`config.mk`:
```
export PLATFORM = ihp-sg13g2
export DESIGN_NAME = regfile_sb
export DESIGN_NICKNAME = d
export VERILOG_FILES = /design/src/rtl/regfile_sb.sv
export SDC_FILE = /design/constraint.sdc
export NUM_CORES = 1
export LEC_CHECK = 0
export ABC_AREA = 0
export BUFFER_PORTS_ARGS = -buffer_cell sg13g2_buf_4
export CAP_MARGIN = 25
export CORE_UTILIZATION = 50
export CTS_CLUSTER_DIAMETER = 50
export CTS_CLUSTER_SIZE = 5
export DETAILED_ROUTE_END_ITERATION = 8
export GPL_TIMING_DRIVEN = 0
export PLACE_DENSITY_LB_ADDON = 0.05
export SLEW_MARGIN = 20
export SYNTH_ARGS = -nofsm -noshare
export SYNTH_HDL_FRONTEND = slang
export SYNTH_SLANG_ARGS = --single-unit
```
`constraint.sdc`:
```
create_clock -name clk -period 1.95 [get_ports clk]
set_clock_uncertainty 0.2 [all_clocks]
set_input_delay 0.195 -clock clk [delete_from_list [all_inputs] [get_ports clk]]
set_output_delay 0.195 -clock clk [all_outputs]
set_load 0.02 [all_outputs]
```
`src/rtl/regfile_sb.sv`:
```
// Two-write / two-read register file with per-register lock bits (scoreboard),
// optional same-cycle write forwarding and an optional hard-wired zero register.
module regfile_sb #(
    parameter int WIDTH        = 16,
    parameter int DEPTH        = 16,
    parameter int SPECIAL_ADDR = DEPTH - 1,
    parameter bit BYPASS       = 1'b1,
    parameter bit R0_ZERO      = 1'b0
) (
    input  logic                     clk,
    input  logic                     reset,
    input  logic [$clog2(DEPTH)-1:0] raddr1,
    input  logic [$clog2(DEPTH)-1:0] raddr2,
    output logic [WIDTH-1:0]         rdata1,
    output logic [WIDTH-1:0]         rdata2,
    output logic                     busy1,
    output logic                     busy2,
    input  logic                     we1,
    input  logic                     we2,
    input  logic [$clog2(DEPTH)-1:0] waddr1,
    input  logic [$clog2(DEPTH)-1:0] waddr2,
    input  logic [WIDTH-1:0]         wdata1,
    input  logic [WIDTH-1:0]         wdata2,
    input  logic                     lock_en,
    input  logic [$clog2(DEPTH)-1:0] lock_addr,
    output logic                     lock_err,
    output logic [WIDTH-1:0]         special_data,
    output logic [$clog2(DEPTH)-1:0] special_addr
);
    localparam int AW = $clog2(DEPTH);

    logic [WIDTH-1:0] mem_q [DEPTH];
    logic [WIDTH-1:0] mem_d [DEPTH];
    logic [DEPTH-1:0] lock_q, lock_d;
    logic [DEPTH-1:0] clr_vec, set_vec;
    logic             lock_err_q, lock_err_d;
    logic             w1_ok, w2_ok, lk_ok;

    // Requests aimed at a hard-wired zero register are dropped up front.
    assign w1_ok = we1 && !(R0_ZERO && waddr1 == '0);
    assign w2_ok = we2 && !(R0_ZERO && waddr2 == '0);
    assign lk_ok = lock_en && !(R0_ZERO && lock_addr == '0);

    genvar gi;
    generate
        for (gi = 0; gi < DEPTH; gi++) begin : g_lock
            assign clr_vec[gi] = (w1_ok && waddr1 == AW'(gi)) || (w2_ok && waddr2 == AW'(gi));
            assign set_vec[gi] = lk_ok && lock_addr == AW'(gi);
            // A same-cycle lock beats the write's release (back-to-back reissue).
            assign lock_d[gi]  = set_vec[gi] || (lock_q[gi] && !clr_vec[gi]);
        end
    endgenerate

    always_comb begin
        for (int i = 0; i < DEPTH; i++) begin
            mem_d[i] = mem_q[i];
        end
        if (w1_ok) mem_d[waddr1] = wdata1;
        if (w2_ok) mem_d[waddr2] = wdata2;
    end

    assign lock_err_d = lk_ok && lock_q[lock_addr] && !clr_vec[lock_addr];

    always_ff @(posedge clk) begin
        if (reset) begin
            for (int i = 0; i < DEPTH; i++) begin
                mem_q[i] <= '0;
            end
            lock_q     <= '0;
            lock_err_q <= 1'b0;
        end else begin
            for (int i = 0; i < DEPTH; i++) begin
                mem_q[i] <= mem_d[i];
            end
            lock_q     <= lock_d;
            lock_err_q <= lock_err_d;
        end
    end

    // Three read ports: raddr1, raddr2 and the fixed special-register tap.
    logic [2:0][AW-1:0]    rd_addr;
    logic [2:0][WIDTH-1:0] rd_data;
    logic [1:0]            rd_busy;

    assign rd_addr[0] = raddr1;
    assign rd_addr[1] = raddr2;
    assign rd_addr[2] = AW'(SPECIAL_ADDR);

    generate
        for (gi = 0; gi < 3; gi++) begin : g_rd
            logic hit1, hit2;
            assign hit1 = BYPASS && w1_ok && waddr1 == rd_addr[gi];
            assign hit2 = BYPASS && w2_ok && waddr2 == rd_addr[gi];
            assign rd_data[gi] = (R0_ZERO && rd_addr[gi] == '0) ? '0 :
                                 hit2 ? wdata2 :
                                 hit1 ? wdata1 : mem_q[rd_addr[gi]];
        end
        for (gi = 0; gi < 2; gi++) begin : g_busy
            assign rd_busy[gi] = !(R0_ZERO && rd_addr[gi] == '0) && lock_q[rd_addr[gi]] &&
                                 !(BYPASS && clr_vec[rd_addr[gi]] && !set_vec[rd_addr[gi]]);
        end
    endgenerate

    assign rdata1       = rd_data[0];
    assign rdata2       = rd_data[1];
    assign special_data = rd_data[2];
    assign busy1        = rd_busy[0];
    assign busy2        = rd_busy[1];
    assign lock_err     = lock_err_q;
    assign special_addr = AW'(SPECIAL_ADDR);
endmodule

```
* Word-level counts from Yosys, hierarchy flattened
Memories as Yosys holds them, arrays and structs flattened. Index checks and enable logic that the tools add are counted. W data, S select, Z words.
Word-level totals: flip-flop bits (word level) 17, bits in writable memories 256, input bits 57, output and inout bits 55, logic and storage cells 258, memories 1
Memories:
- mem_q | depth 16, bits a word 16, read ports 18, clocked after memory_dff 0, wr ports 16, RTL line 32 | logic [WIDTH-1:0] mem_q [DEPTH];
Operators by class: $lt $le $gt $ge 7, eq/ne operators 49, mux-type cells 49, bitwise operators 18, reductions and logical operators 132
Operator list (count):
- $bwmux W256 | 2
- $mux W256 | 2
- $mux W16 | 24
- $demux W16 S4 | 2
- $eq A4 B4 Y1 const B | 24
- $logic_and A1 B1 Y1 | 76
- $eq A4 B3 Y1 const B | 12
- $bmux W1 S4 | 8
- $logic_or A1 B1 Y1 | 32
- $eq A4 B2 Y1 const B | 6
- $logic_not A1 Y1 | 21
- $eq A4 B4 Y1 | 4
- $or A1 B1 Y1 | 16
- $lt A4 B5 Y1 const B | 3
- $eq A4 B1 Y1 const B | 3
- $logic_not A4 Y1 | 3
- $mux W1 | 11
- $ge A5 B5 Y1 const B | 2
- $lt A5 B1 Y1 const B | 2
- $not A4 Y5 | 2

* Depth between registers and ports, before layout
Gate-level depths: netlist of run 1.
depth after elaboration 10, depth in mapped cells 11, gate-level depth less buffers 7

* Least setup slack after synthesis of run 1
Ideal clock, no wire load.
path type input -> output, start point input waddr1[1], end point output busy1, arrival time 1.221 ns, data required time 1.555 ns, path slack 0.334 ns, stages 10, buffers on the path 3, cell sequence buf_8 nand2b_1 buf_8 nor3_1 buf_8 nor2_2 a21o_1 mux4_1 a21oi_1 o21ai_1
Between the ends: longest elaborated chain between the ends 8, elaborated cells on any way between the ends 53, classes of those cells eq/ne (15); mux (2); reduce/logical (36)
RTL lines:
- from (decl) | RTL line 20 | input logic [$clog2(DEPTH)-1:0] waddr1,
- $eq A4 B1 Y1, or another cell as far along | RTL line 47 | assign clr_vec[gi] = (w1_ok && waddr1 == AW'(gi)) || (w2_ok && waddr2 == AW'(gi));
- $logic_and A1 B1 Y1 | RTL line 47
- $logic_or A1 B1 Y1 | RTL line 47
- $bmux W1 S4 * | RTL line 100 | !(BYPASS && clr_vec[rd_addr[gi]] && !set_vec[rd_addr[gi]]);
- $mux W1 (not written as such) * | RTL line 100
- $logic_and A1 B1 Y1 * | RTL line 100
- $logic_not A1 Y1 * | RTL line 100
- $logic_and A1 B1 Y1 * | RTL line 99 | assign rd_busy[gi] = !(R0_ZERO && rd_addr[gi] == '0) && lock_q[rd_addr[gi]] &&
- to (decl) | RTL line 16 | output logic busy1,
Every way passes the cells marked *; elsewhere a longest branch is shown, timed or not. The select of a mux whose other input is x is not followed.

* Worst setup path in the final report of run 1
start point input waddr1[3], end point output busy1
The elaborated chain is that of the path after synthesis.

==> run summary, run 1 <==
CTS Buf Count = 81
RSZ-0062 raised after global routing = yes
Switch Pwr = 3640 uW
Die Y = 310 um
Final hold vios = 0
Routed vias = 19300
Tmin final = 2.08 ns
YS warnings = 1
Yosys cell types = 38
TritonRoute pass-1 iters = 5
Internal Power = 15100 uW
Ranking of synthesized cells by area = dfrbpq_1 (35%), mux4_1 (17%), mux2_1 (13%), nor2_1 (9.8%), nor3_1 (6.0%)
Post-synthesis mux area share = 30.3%
Peak supply drop = 11200 uV
Routability cong. = 0.556
Crit path max fanout = 5
Max-fanout violation count = 1
Synthesized cell area = 0.0377 sq mm
Slew @ Worst Pin = 0.356 ns
Global-route wire length before repair = 169 mm
Gr usage total = 16.3%
Finished Core Util = 66.1%
I/O Pins = 112
Ant. Diodes = 0
Critical path class = input port to output pin
Post-Route WL = 123 mm
Worst hold path type = input port to flop
Cells after Synth = 2143
ANT nets after route = 0
Period utilisation layout = 107%
Worst Setup Start Kind = input port
Register share of total power = 42.2%
Worst hold slack = 0.0169 ns
Commonest non-fill, non-tap cell in the layout = nor2_1
Most frequent cells in the layout = nor2_1 (503), buf_1 (310), tiehi (277)
Tap cells = 0
Yosys reg bits = 273
Worst EP arrival = 1.68 ns
Max-slew violations = 0
Syn-to-layout area delta = 30.7%
Post-synth top area share = 35.5%
Net switching fraction of the power = 19.4%
CP Capture Type = output pin
Die width = 310 um
Fin worst setup slack = -0.130 ns
Clock slew seen by the registers of the worst setup and hold paths = 0.02 ns
Initial antenna violation count = 0
Main synth FF type = dfrbpq_1
Design area = 0.0493 sq mm
Worst EP required = 1.55 ns
Number of port buffers = 54
Highest Clock Rate = 481 MHz
Placed instance area = 0.0421 sq mm
DRC = 0
Vias in the first global route = 18900
Clk network pwr share = 46.1%
Vias/cell = 6.67
Max Cap Viol = 0
Crit-path slowest cell = nand4_1
HPWL after DPL = 101 mm
DR iter-0 viols = 1734
Combinational power share = 11.7%
Complex-gate fraction of the synthesized area = 2.96%
Wire per inst = 42.3 um
CP cell instances = buf_16 -> buf_16 -> nand3b_1 -> buf_4 -> buf_8 -> nor2_2 -> buf_8 -> buf_16 -> o21ai_1 -> buf_1 -> a21oi_2 -> a22oi_1 -> nand4_1 -> o21ai_1 -> buf_4
Pin count of the biggest net entering global routing = 17
Clk Latency, worst-skew pair = 0.40 ns
Xor/xnor share of the synthesized area = 0.616%
Core area = 0.0746 sq mm
Worst slew margin = 85.8%
Final setup violation count = 20
Nets@finish = 2935
Post-synthesis sequential area ratio = 35.5%
Power per cell area = 381 mW/mm^2
Clk sinks = 273
GRT overflow = 0
Failing checks = fanout limit, setup timing
Synth area leader = dfrbpq_1
Starting density of the core = 50.6%
Status = finished, violations left
Rows = 72
Root buffer cell = buf_8
Clock Path Buffers = 3
Main combinational cell family by area after synthesis = multiplexers
Simple-gate share of the synthesized area = 21.3%
H-tree level count = 4
CTS tree = built
Fraction of layout cells with a size suffix above 1 = 19.0%
Die ar. = 0.0959 sq mm
Syn Area/Cell = 17.6 sq um
Critical path's largest stage delay = 0.21 ns
Worst path most repeated cell = buf_16
Leakage power total = 1.99 uW
==> through the flow <==
stage | total power, uW | cells | setup WS (ns) | TNS [ns]
2_1_floorplan | 9210 | 2419 | 0.334 | 0
3_3_place_gp | 9670 | 2473 | -0.200 | -2.71
3_5_place_dp | 9870 | 2689 | -1.19 | -70.86
4_1_cts | 18600 | 2881 | -0.165 | -2.66
5_1_grt | 19200 | 2900 | -0.168 | -2.90
6_report | 18800 | 2900 | -0.130 | -1.03
==> path summary, 6_finish.rpt <==
check / cells after the start / slack [ns] / endpoint / from
min reg2reg: 2 / 0.14 / lock_q[6] / lock_q[6]
max reg2reg: 5 / 0.52 / lock_err / lock_q[3]
max: 15 / -0.13 / busy1 / waddr1[3]
min: 6 / 0.02 / lock_q[2] / lock_addr[0]
==> kinds of logic (layout without fill, tap and decap cells) <==
group,after synthesis,in the layout
other,1,277
xor gates and xnor gates,16,16
muxes,444,444
AOI/OAI and AO/OA,118,118
DFF,273,273
and+or+nand+nor,973,973
buffers and inverters,318,799
==> power groups by stage <==
stage | sequential [uW] | clock, uW | combinational (uW)
floorplan | 7910 | 0 | 1300
global placement | 7940 | 0 | 1730
detailed placement | 7950 | 0 | 1920
CTS | 7900 | 8640 | 2100
global route | 7930 | 8920 | 2310
finish | 7920 | 8660 | 2200
==> timing repair <==
item | 4_1_cts | 5_1_grt
hold buffers | 61 | 0
gates resized for setup | 232 | 152
gates cloned | 0 | 0
pin swaps | 30 | 57
endpoints found under the hold margin | 60 | 0
endpoints found under the setup margin | 65 | 45
setup buffers | 27 | 24
==> flip-flops by register name, summed over array words and instances, names as in the netlist <==
name / cells
mem_q: 256
lock_q: 16
lock_err: 1
==> per-layer routing <==
metal,global-route usage [%],wire [um],vias to the layer above
Metal1,-,-,9115
Metal2,36.6,55900,9132
Metal3,26.4,55000,1019
Metal4,3.23,11000,66
Metal5,0.251,806,-
==> cell usage after synthesis (3+ instances only) <==
cell type and number:
nor2_1 508, mux2_1 275, dfrbpq_1 273, nor3_1 250, mux4_1 169, buf_1 152
buf_2 62, a21oi_1 51, nand2_1 51, buf_4 49, o21ai_1 49, nor2b_1 45
buf_8 41, and2_1 24, nand3_1 16, nand3b_1 14, a22oi_1 13, xor2_1 12
inv_1 11, nand2b_1 9, nor2_2 9, or3_1 9, or2_1 8, nor4_1 6
nor3_2 5, or2_2 5, nand4_1 4, xnor2_1 4, a221oi_1 3, buf_16 3
==> critical path: cells and delay by family <==
family,cells,cell delay (ns)
and+or+nand+nor,3,0.31
AOI/OAI and AO/OA,4,0.45
buffers and inverters,8,0.74
==> layout make-up <==
type / count / area (sq um)
Multi-Input combinational cell: 1551 / 21000
Buffer: 305 / 3860
Inverter: 11 / 59.9
Clock inverter: 19 / 120
Clock buffer: 86 / 3770
Sequential cell: 273 / 13500
Tie cell: 277 / 2010
Timing Repair Buffer: 378 / 4960
Fill cell: 3542 / 25300
(Power assumes the default switching activity.)
==> inputs of run 2 (changes only) <==
--- a/config.mk
+++ b/config.mk
@@ -8,7 +8,7 @@
 export ABC_AREA = 0
 export BUFFER_PORTS_ARGS = -buffer_cell sg13g2_buf_4
 export CAP_MARGIN = 25
-export CORE_UTILIZATION = 50
+export CORE_UTILIZATION = 62
 export CTS_CLUSTER_DIAMETER = 50
 export CTS_CLUSTER_SIZE = 5
 export DETAILED_ROUTE_END_ITERATION = 8
==> constraint.sdc (replaced) <==
create_clock -name clk -period 1.95 [get_ports clk]
set_clock_uncertainty 0.2 [all_clocks]
set_input_delay 0 -clock clk [delete_from_list [all_inputs] [get_ports clk]]
set_output_delay 0 -clock clk [all_outputs]
set_load 0.02 [all_outputs]
==> run summary, run 2 (synthesis results as in run 1) <==
Rows = 64
Clock slew seen by the registers of the worst setup and hold paths = 0.02 ns
DRC = 0
Starting density of the core = 63.3%
Final setup violation count = 1
Final hold vios = 0
Highest Clock Rate = 512 MHz
Root buffer cell = buf_8
Slew @ Worst Pin = 0.445 ns
Peak supply drop = 6730 uV
Worst reg2reg path depth = 5
Tmin final = 1.95 ns
Syn-to-layout area delta = 28.0%
Worst EP arrival = 2.00 ns
Global-route wire length before repair = 170 mm
Pin count of the biggest net entering global routing = 17
CP Capture Type = flop
Reg2reg end = mem_q[9][2]
Max-fanout violation count = 1
Commonest non-fill, non-tap cell in the layout = nor2_1
Tap cells = 0
Max Cap Viol = 0
Worst slew margin = 82.3%
Worst hold slack = 0.00824 ns
Clk sinks = 273
Fraction of layout cells with a size suffix above 1 = 12.9%
Failing checks = fanout limit, setup timing
GRT overflow = 0
R2R Path Start = mem_q[9][2]
Pwr Total = 18600 uW
Leakage power total = 1.12 uW
Die ar. = 0.0793 sq mm
HPWL after DPL = 97.2 mm
Vias in the first global route = 19400
Placed instance area = 0.0421 sq mm
Reg with most FFs = mem_q
Worst EP required = 1.99 ns
Filler Cell Count = 2194
Status = finished, violations left
Most frequent cells in the layout = nor2_1 (507), buf_1 (325), tiehi (277)
Worst hold path type = input port to flop
Routed vias = 20600
Routability cong. = 0.544
Ant. Diodes = 0
Design area = 0.0483 sq mm
Clock Path Buffers = 3
Clk Latency, worst-skew pair = 0.39 ns
I/O Pins = 112
Worst R2R Setup Slack = 0.43 ns
Finished Core Util = 81.0%
Die width = 282 um
Wire per inst = 41.8 um
Worst Setup Start Kind = input port
Gr usage total = 19.6%
ANT nets after route = 0
Worst hold start = waddr2[1]
Max reg flops = 256
Die Y = 282 um
TritonRoute pass-1 iters = 6
Crit path max fanout = 8
Initial antenna violation count = 0
Hold-critical path endpoint = mem_q[4][0]
Routed wl Metal3 = 51.4 mm
Period utilisation layout = 100%
Power per cell area = 386 mW/mm^2
Critical path class = input port to flop
Nets@finish = 2961
Hold path cells = 7
CTS Buf Count = 79
Vias/cell = 7.05
Max-slew violations = 0
Number of port buffers = 54
Post-Route WL = 122 mm
Metal2 WL = 52.3 mm
Worst slack, placed = -0.660 ns
Fin worst setup slack = -0.00424 ns
Core area = 0.0596 sq mm
CTS tree = built
DR iter-0 viols = 2110
H-tree level count = 4
Metal4 wire length = 16.9 mm
==> run 2: cell types whose count changed in the layout (fill, tap and decap cells not counted), sizes merged <==
| cell | change |
|---|---|
| inv | -7 |
| dlygate4sd2 | +2 |
| buf | -38 |
| dlygate4sd3 | +64 |
==> run 2: layer usage <==
| metal | share of wire, % | track usage (%) |
|---|---|---|
| Metal2 | 43 | 45.8 |
| Metal4 | 14 | 4.58 |
| Metal5 | 1.2 | 0.422 |
| Metal3 | 42 | 29.7 |
==> run 2: worst max-delay path by stage <==
stage,depth (start not counted),start,end
final,12,waddr2[0],lock_err
after global routing,12,waddr2[0],lock_err
after CTS,11,raddr1[0],rdata1[15]
after detailed placement,11,raddr2[0],rdata2[8]
after global placement,8,raddr1[0],rdata1[15]
after floorplan,11,waddr2[0],lock_err
==> run 2: power breakdown <==
| part | internal, uW | switching (uW) |
|---|---|---|
| clock | 6190 | 2440 |
| combinational | 1040 | 1070 |
| sequential | 7810 | 98.1 |
==> run 2: final cells by class <==
class | count | area [sq um] | share of cell area (%)
clock buffers | 86 | 3770 | 7.81
tie cells | 277 | 2010 | 4.16
multi-input cells | 1551 | 20800 | 43.1
repair buffers | 404 | 4670 | 9.67
plain buffers | 307 | 3500 | 7.26
inverters | 11 | 59.9 | 0.124
clock inverters | 12 | 76.2 | 0.158
flip-flops and latches | 273 | 13400 | 27.7
==> run 2: per-stage QoR <==
stage | instances | TNS (ns)
floorplan | 2419 | 0
global placement | 2473 | 0
detailed placement | 2689 | -23.21
CTS | 2914 | 0
global route | 2921 | -0.0308
finish | 2921 | -0.00424
==> run 2: timing repair <==
item | CTS | global route
pin swaps | 1 | 14
setup buffers | 0 | 8
resized for setup | 32 | 43
hold buffers | 127 | 2
setup endpoints to repair | 42 | 47
endpoints found under the hold margin | 191 | 9
==> run 2: worst max-delay path, cell delays in order <==
cell           delay [ns]
buf_8                0.06
dlygate4sd3_1        0.38
nand2b_2             0.11
buf_8                0.10
or2_2                0.08
dlygate4sd3_1        0.38
buf_8                0.09
nand3b_1             0.12
mux4_1               0.21
mux2_1               0.15
or4_1                0.22
o21ai_1              0.09
==> inputs of run 3 (changes only) <==
--- a/config.mk
+++ b/config.mk
@@ -9,6 +9,7 @@
 export BUFFER_PORTS_ARGS = -buffer_cell sg13g2_buf_4
 export CAP_MARGIN = 25
 export CORE_UTILIZATION = 62
+export CTS_BUF_LIST = sg13g2_buf_4 sg13g2_buf_8
 export CTS_CLUSTER_DIAMETER = 50
 export CTS_CLUSTER_SIZE = 5
 export DETAILED_ROUTE_END_ITERATION = 8
==> run summary, run 3 (synthesis results as in run 1) <==
Core area = 0.0596 sq mm
GRT overflow = 0
CP cell instances = buf_4 -> buf_8 -> buf_2 -> nand3b_1 -> buf_4 -> nor3_2 -> buf_4 -> buf_2 -> o21ai_1 -> a221oi_1 -> nor3_1 -> a22oi_1 -> o21ai_1 -> buf_4
Power per cell area = 331 mW/mm^2
Worst path most repeated cell = buf_4
Syn-to-layout area delta = 21.3%
Metal2 WL = 51.2 mm
Design area = 0.0457 sq mm
DR iter-0 viols = 2091
Metal4 wire length = 14.7 mm
ANT nets after route = 0
Max-slew violations = 0
DRC = 0
Register area = 0.0134 sq mm
Critical path class = input port to output pin
Layout Cells excl Fill = 2872
H-tree level count = 4
Ant. Diodes = 0
Root buffer cell = buf_8
Clk sinks = 273
CTS Buf Count = 79
Most frequent cells in the layout = nor2_1 (506), buf_1 (325), tiehi (277)
Die ar. = 0.0793 sq mm
Die width = 282 um
HPWL after DPL = 97.2 mm
Max Used Layer = Metal5
Worst Setup Start Kind = input port
# placed instances = 2689
Worst hold path type = input port to flop
Status = finished, violations left
Fin worst setup slack = 0.00327 ns
Period utilisation layout = 99.8%
Worst EP arrival = 1.75 ns
Worst R2R Setup Slack = 0.45 ns
Crit-path slowest cell = a221oi_1
Rows = 64
Filler Cell Count = 2478
Reg with most FFs = mem_q
Fraction of layout cells with a size suffix above 1 = 13.1%
Vias/cell = 6.88
Wire per inst = 41.0 um
Failing checks = fanout limit
Commonest non-fill, non-tap cell in the layout = nor2_1
Clock Path Buffers = 3
Nets@finish = 2912
Post-Route WL = 118 mm
Leakage power total = 1.19 uW
Placed instance area = 0.0421 sq mm
CP bufs+invs = 7
Worst EP required = 1.75 ns
CP top delay family = buffers and inverters
CP Capture Type = output pin
Critical path's largest stage delay = 0.23 ns
Gr usage total = 19.0%
Starting density of the core = 63.3%
Tap cells = 0
Pin count of the biggest net entering global routing = 17
Max reg flops = 256
Peak supply drop = 5870 uV
Global-route wire length before repair = 165 mm
Max Cap Viol = 0
Worst slack, placed = -0.660 ns
Die Y = 282 um
Vias in the first global route = 19000
Initial antenna violation count = 0
Worst hold slack = 0.0104 ns
Worst slew margin = 82.3%
Max-fanout violation count = 1
Tmin final = 1.95 ns
Number of port buffers = 54
Routed wl Metal3 = 50.6 mm
TritonRoute pass-1 iters = 5
Clk Latency, worst-skew pair = 0.34 ns
CTS tree = built
Final setup violation count = 0
Clock slew seen by the registers of the worst setup and hold paths = 0.03 ns
RSZ-0062 raised after global routing = yes
Crit path max fanout = 8
Routability cong. = 0.544
Multi-input gate area = 0.0208 sq mm
Highest Clock Rate = 514 MHz
I/O Pins = 112
Slew @ Worst Pin = 0.443 ns
Routed vias = 19800
Final hold vios = 0
==> run 3: through the flow <==
step / utilization (%) / total power [uW] / TNS [ns]
final: 76.8 / 15100 / 0
after CTS: 76.5 / 14900 / 0
after floorplan: - / 9210 / 0
after global routing: 76.8 / 15400 / -0.0407
after detailed placement: 70.6 / 9840 / -23.21
after global placement: 68.0 / 9630 / 0
==> run 3: worst paths after layout <==
path,from,end,depth (start not counted)
setup / recovery,waddr1[3],busy2,14
hold / removal,waddr2[2],mem_q[12][3],7
setup reg to reg,lock_q[0],lock_err,5
hold reg to reg,lock_q[6],lock_q[6],2
==> run 3: routing by layer <==
metal | vias to the layer above | track usage, %
Metal1 | 9059 | -
Metal4 | 84 | 4.00
Metal5 | - | 0.219
Metal3 | 1421 | 29.5
Metal2 | 9209 | 44.4
==> run 3: final cells by class <==
cell class	count	share of cell area [%]
inverters	11	0.135
plain buffers	307	7.66
clock buffers	86	4.44
repair buffers	355	8.45
tie cells	277	4.40
flip-flops and latches	273	29.2
clock inverters	12	0.167
multi-input cells	1551	45.5
==> run 3: worst register-to-register path, delay by kind of cell, from the launching register on <==
kind                   cells  stage delay (ns)
buffers and inverters      1             0.40
DFF                        1             0.24
and+or+nand+nor            1             0.10
muxes                      1             0.19
AOI/OAI and AO/OA          2             0.22
==> run 3: power by group <==
group	switching [uW]	total [uW]	internal, uW
logic	1050	2050	1000
registers	96.0	7900	7800
clock network	1930	5180	3250
==> run 3: timing repair <==
item	4_1_cts	5_1_grt
setup endpoints to repair	42	42
gates resized for setup	31	43
setup buffers	0	7
hold buffers	79	2
endpoints found under the hold margin	175	2
pin swaps	3	14
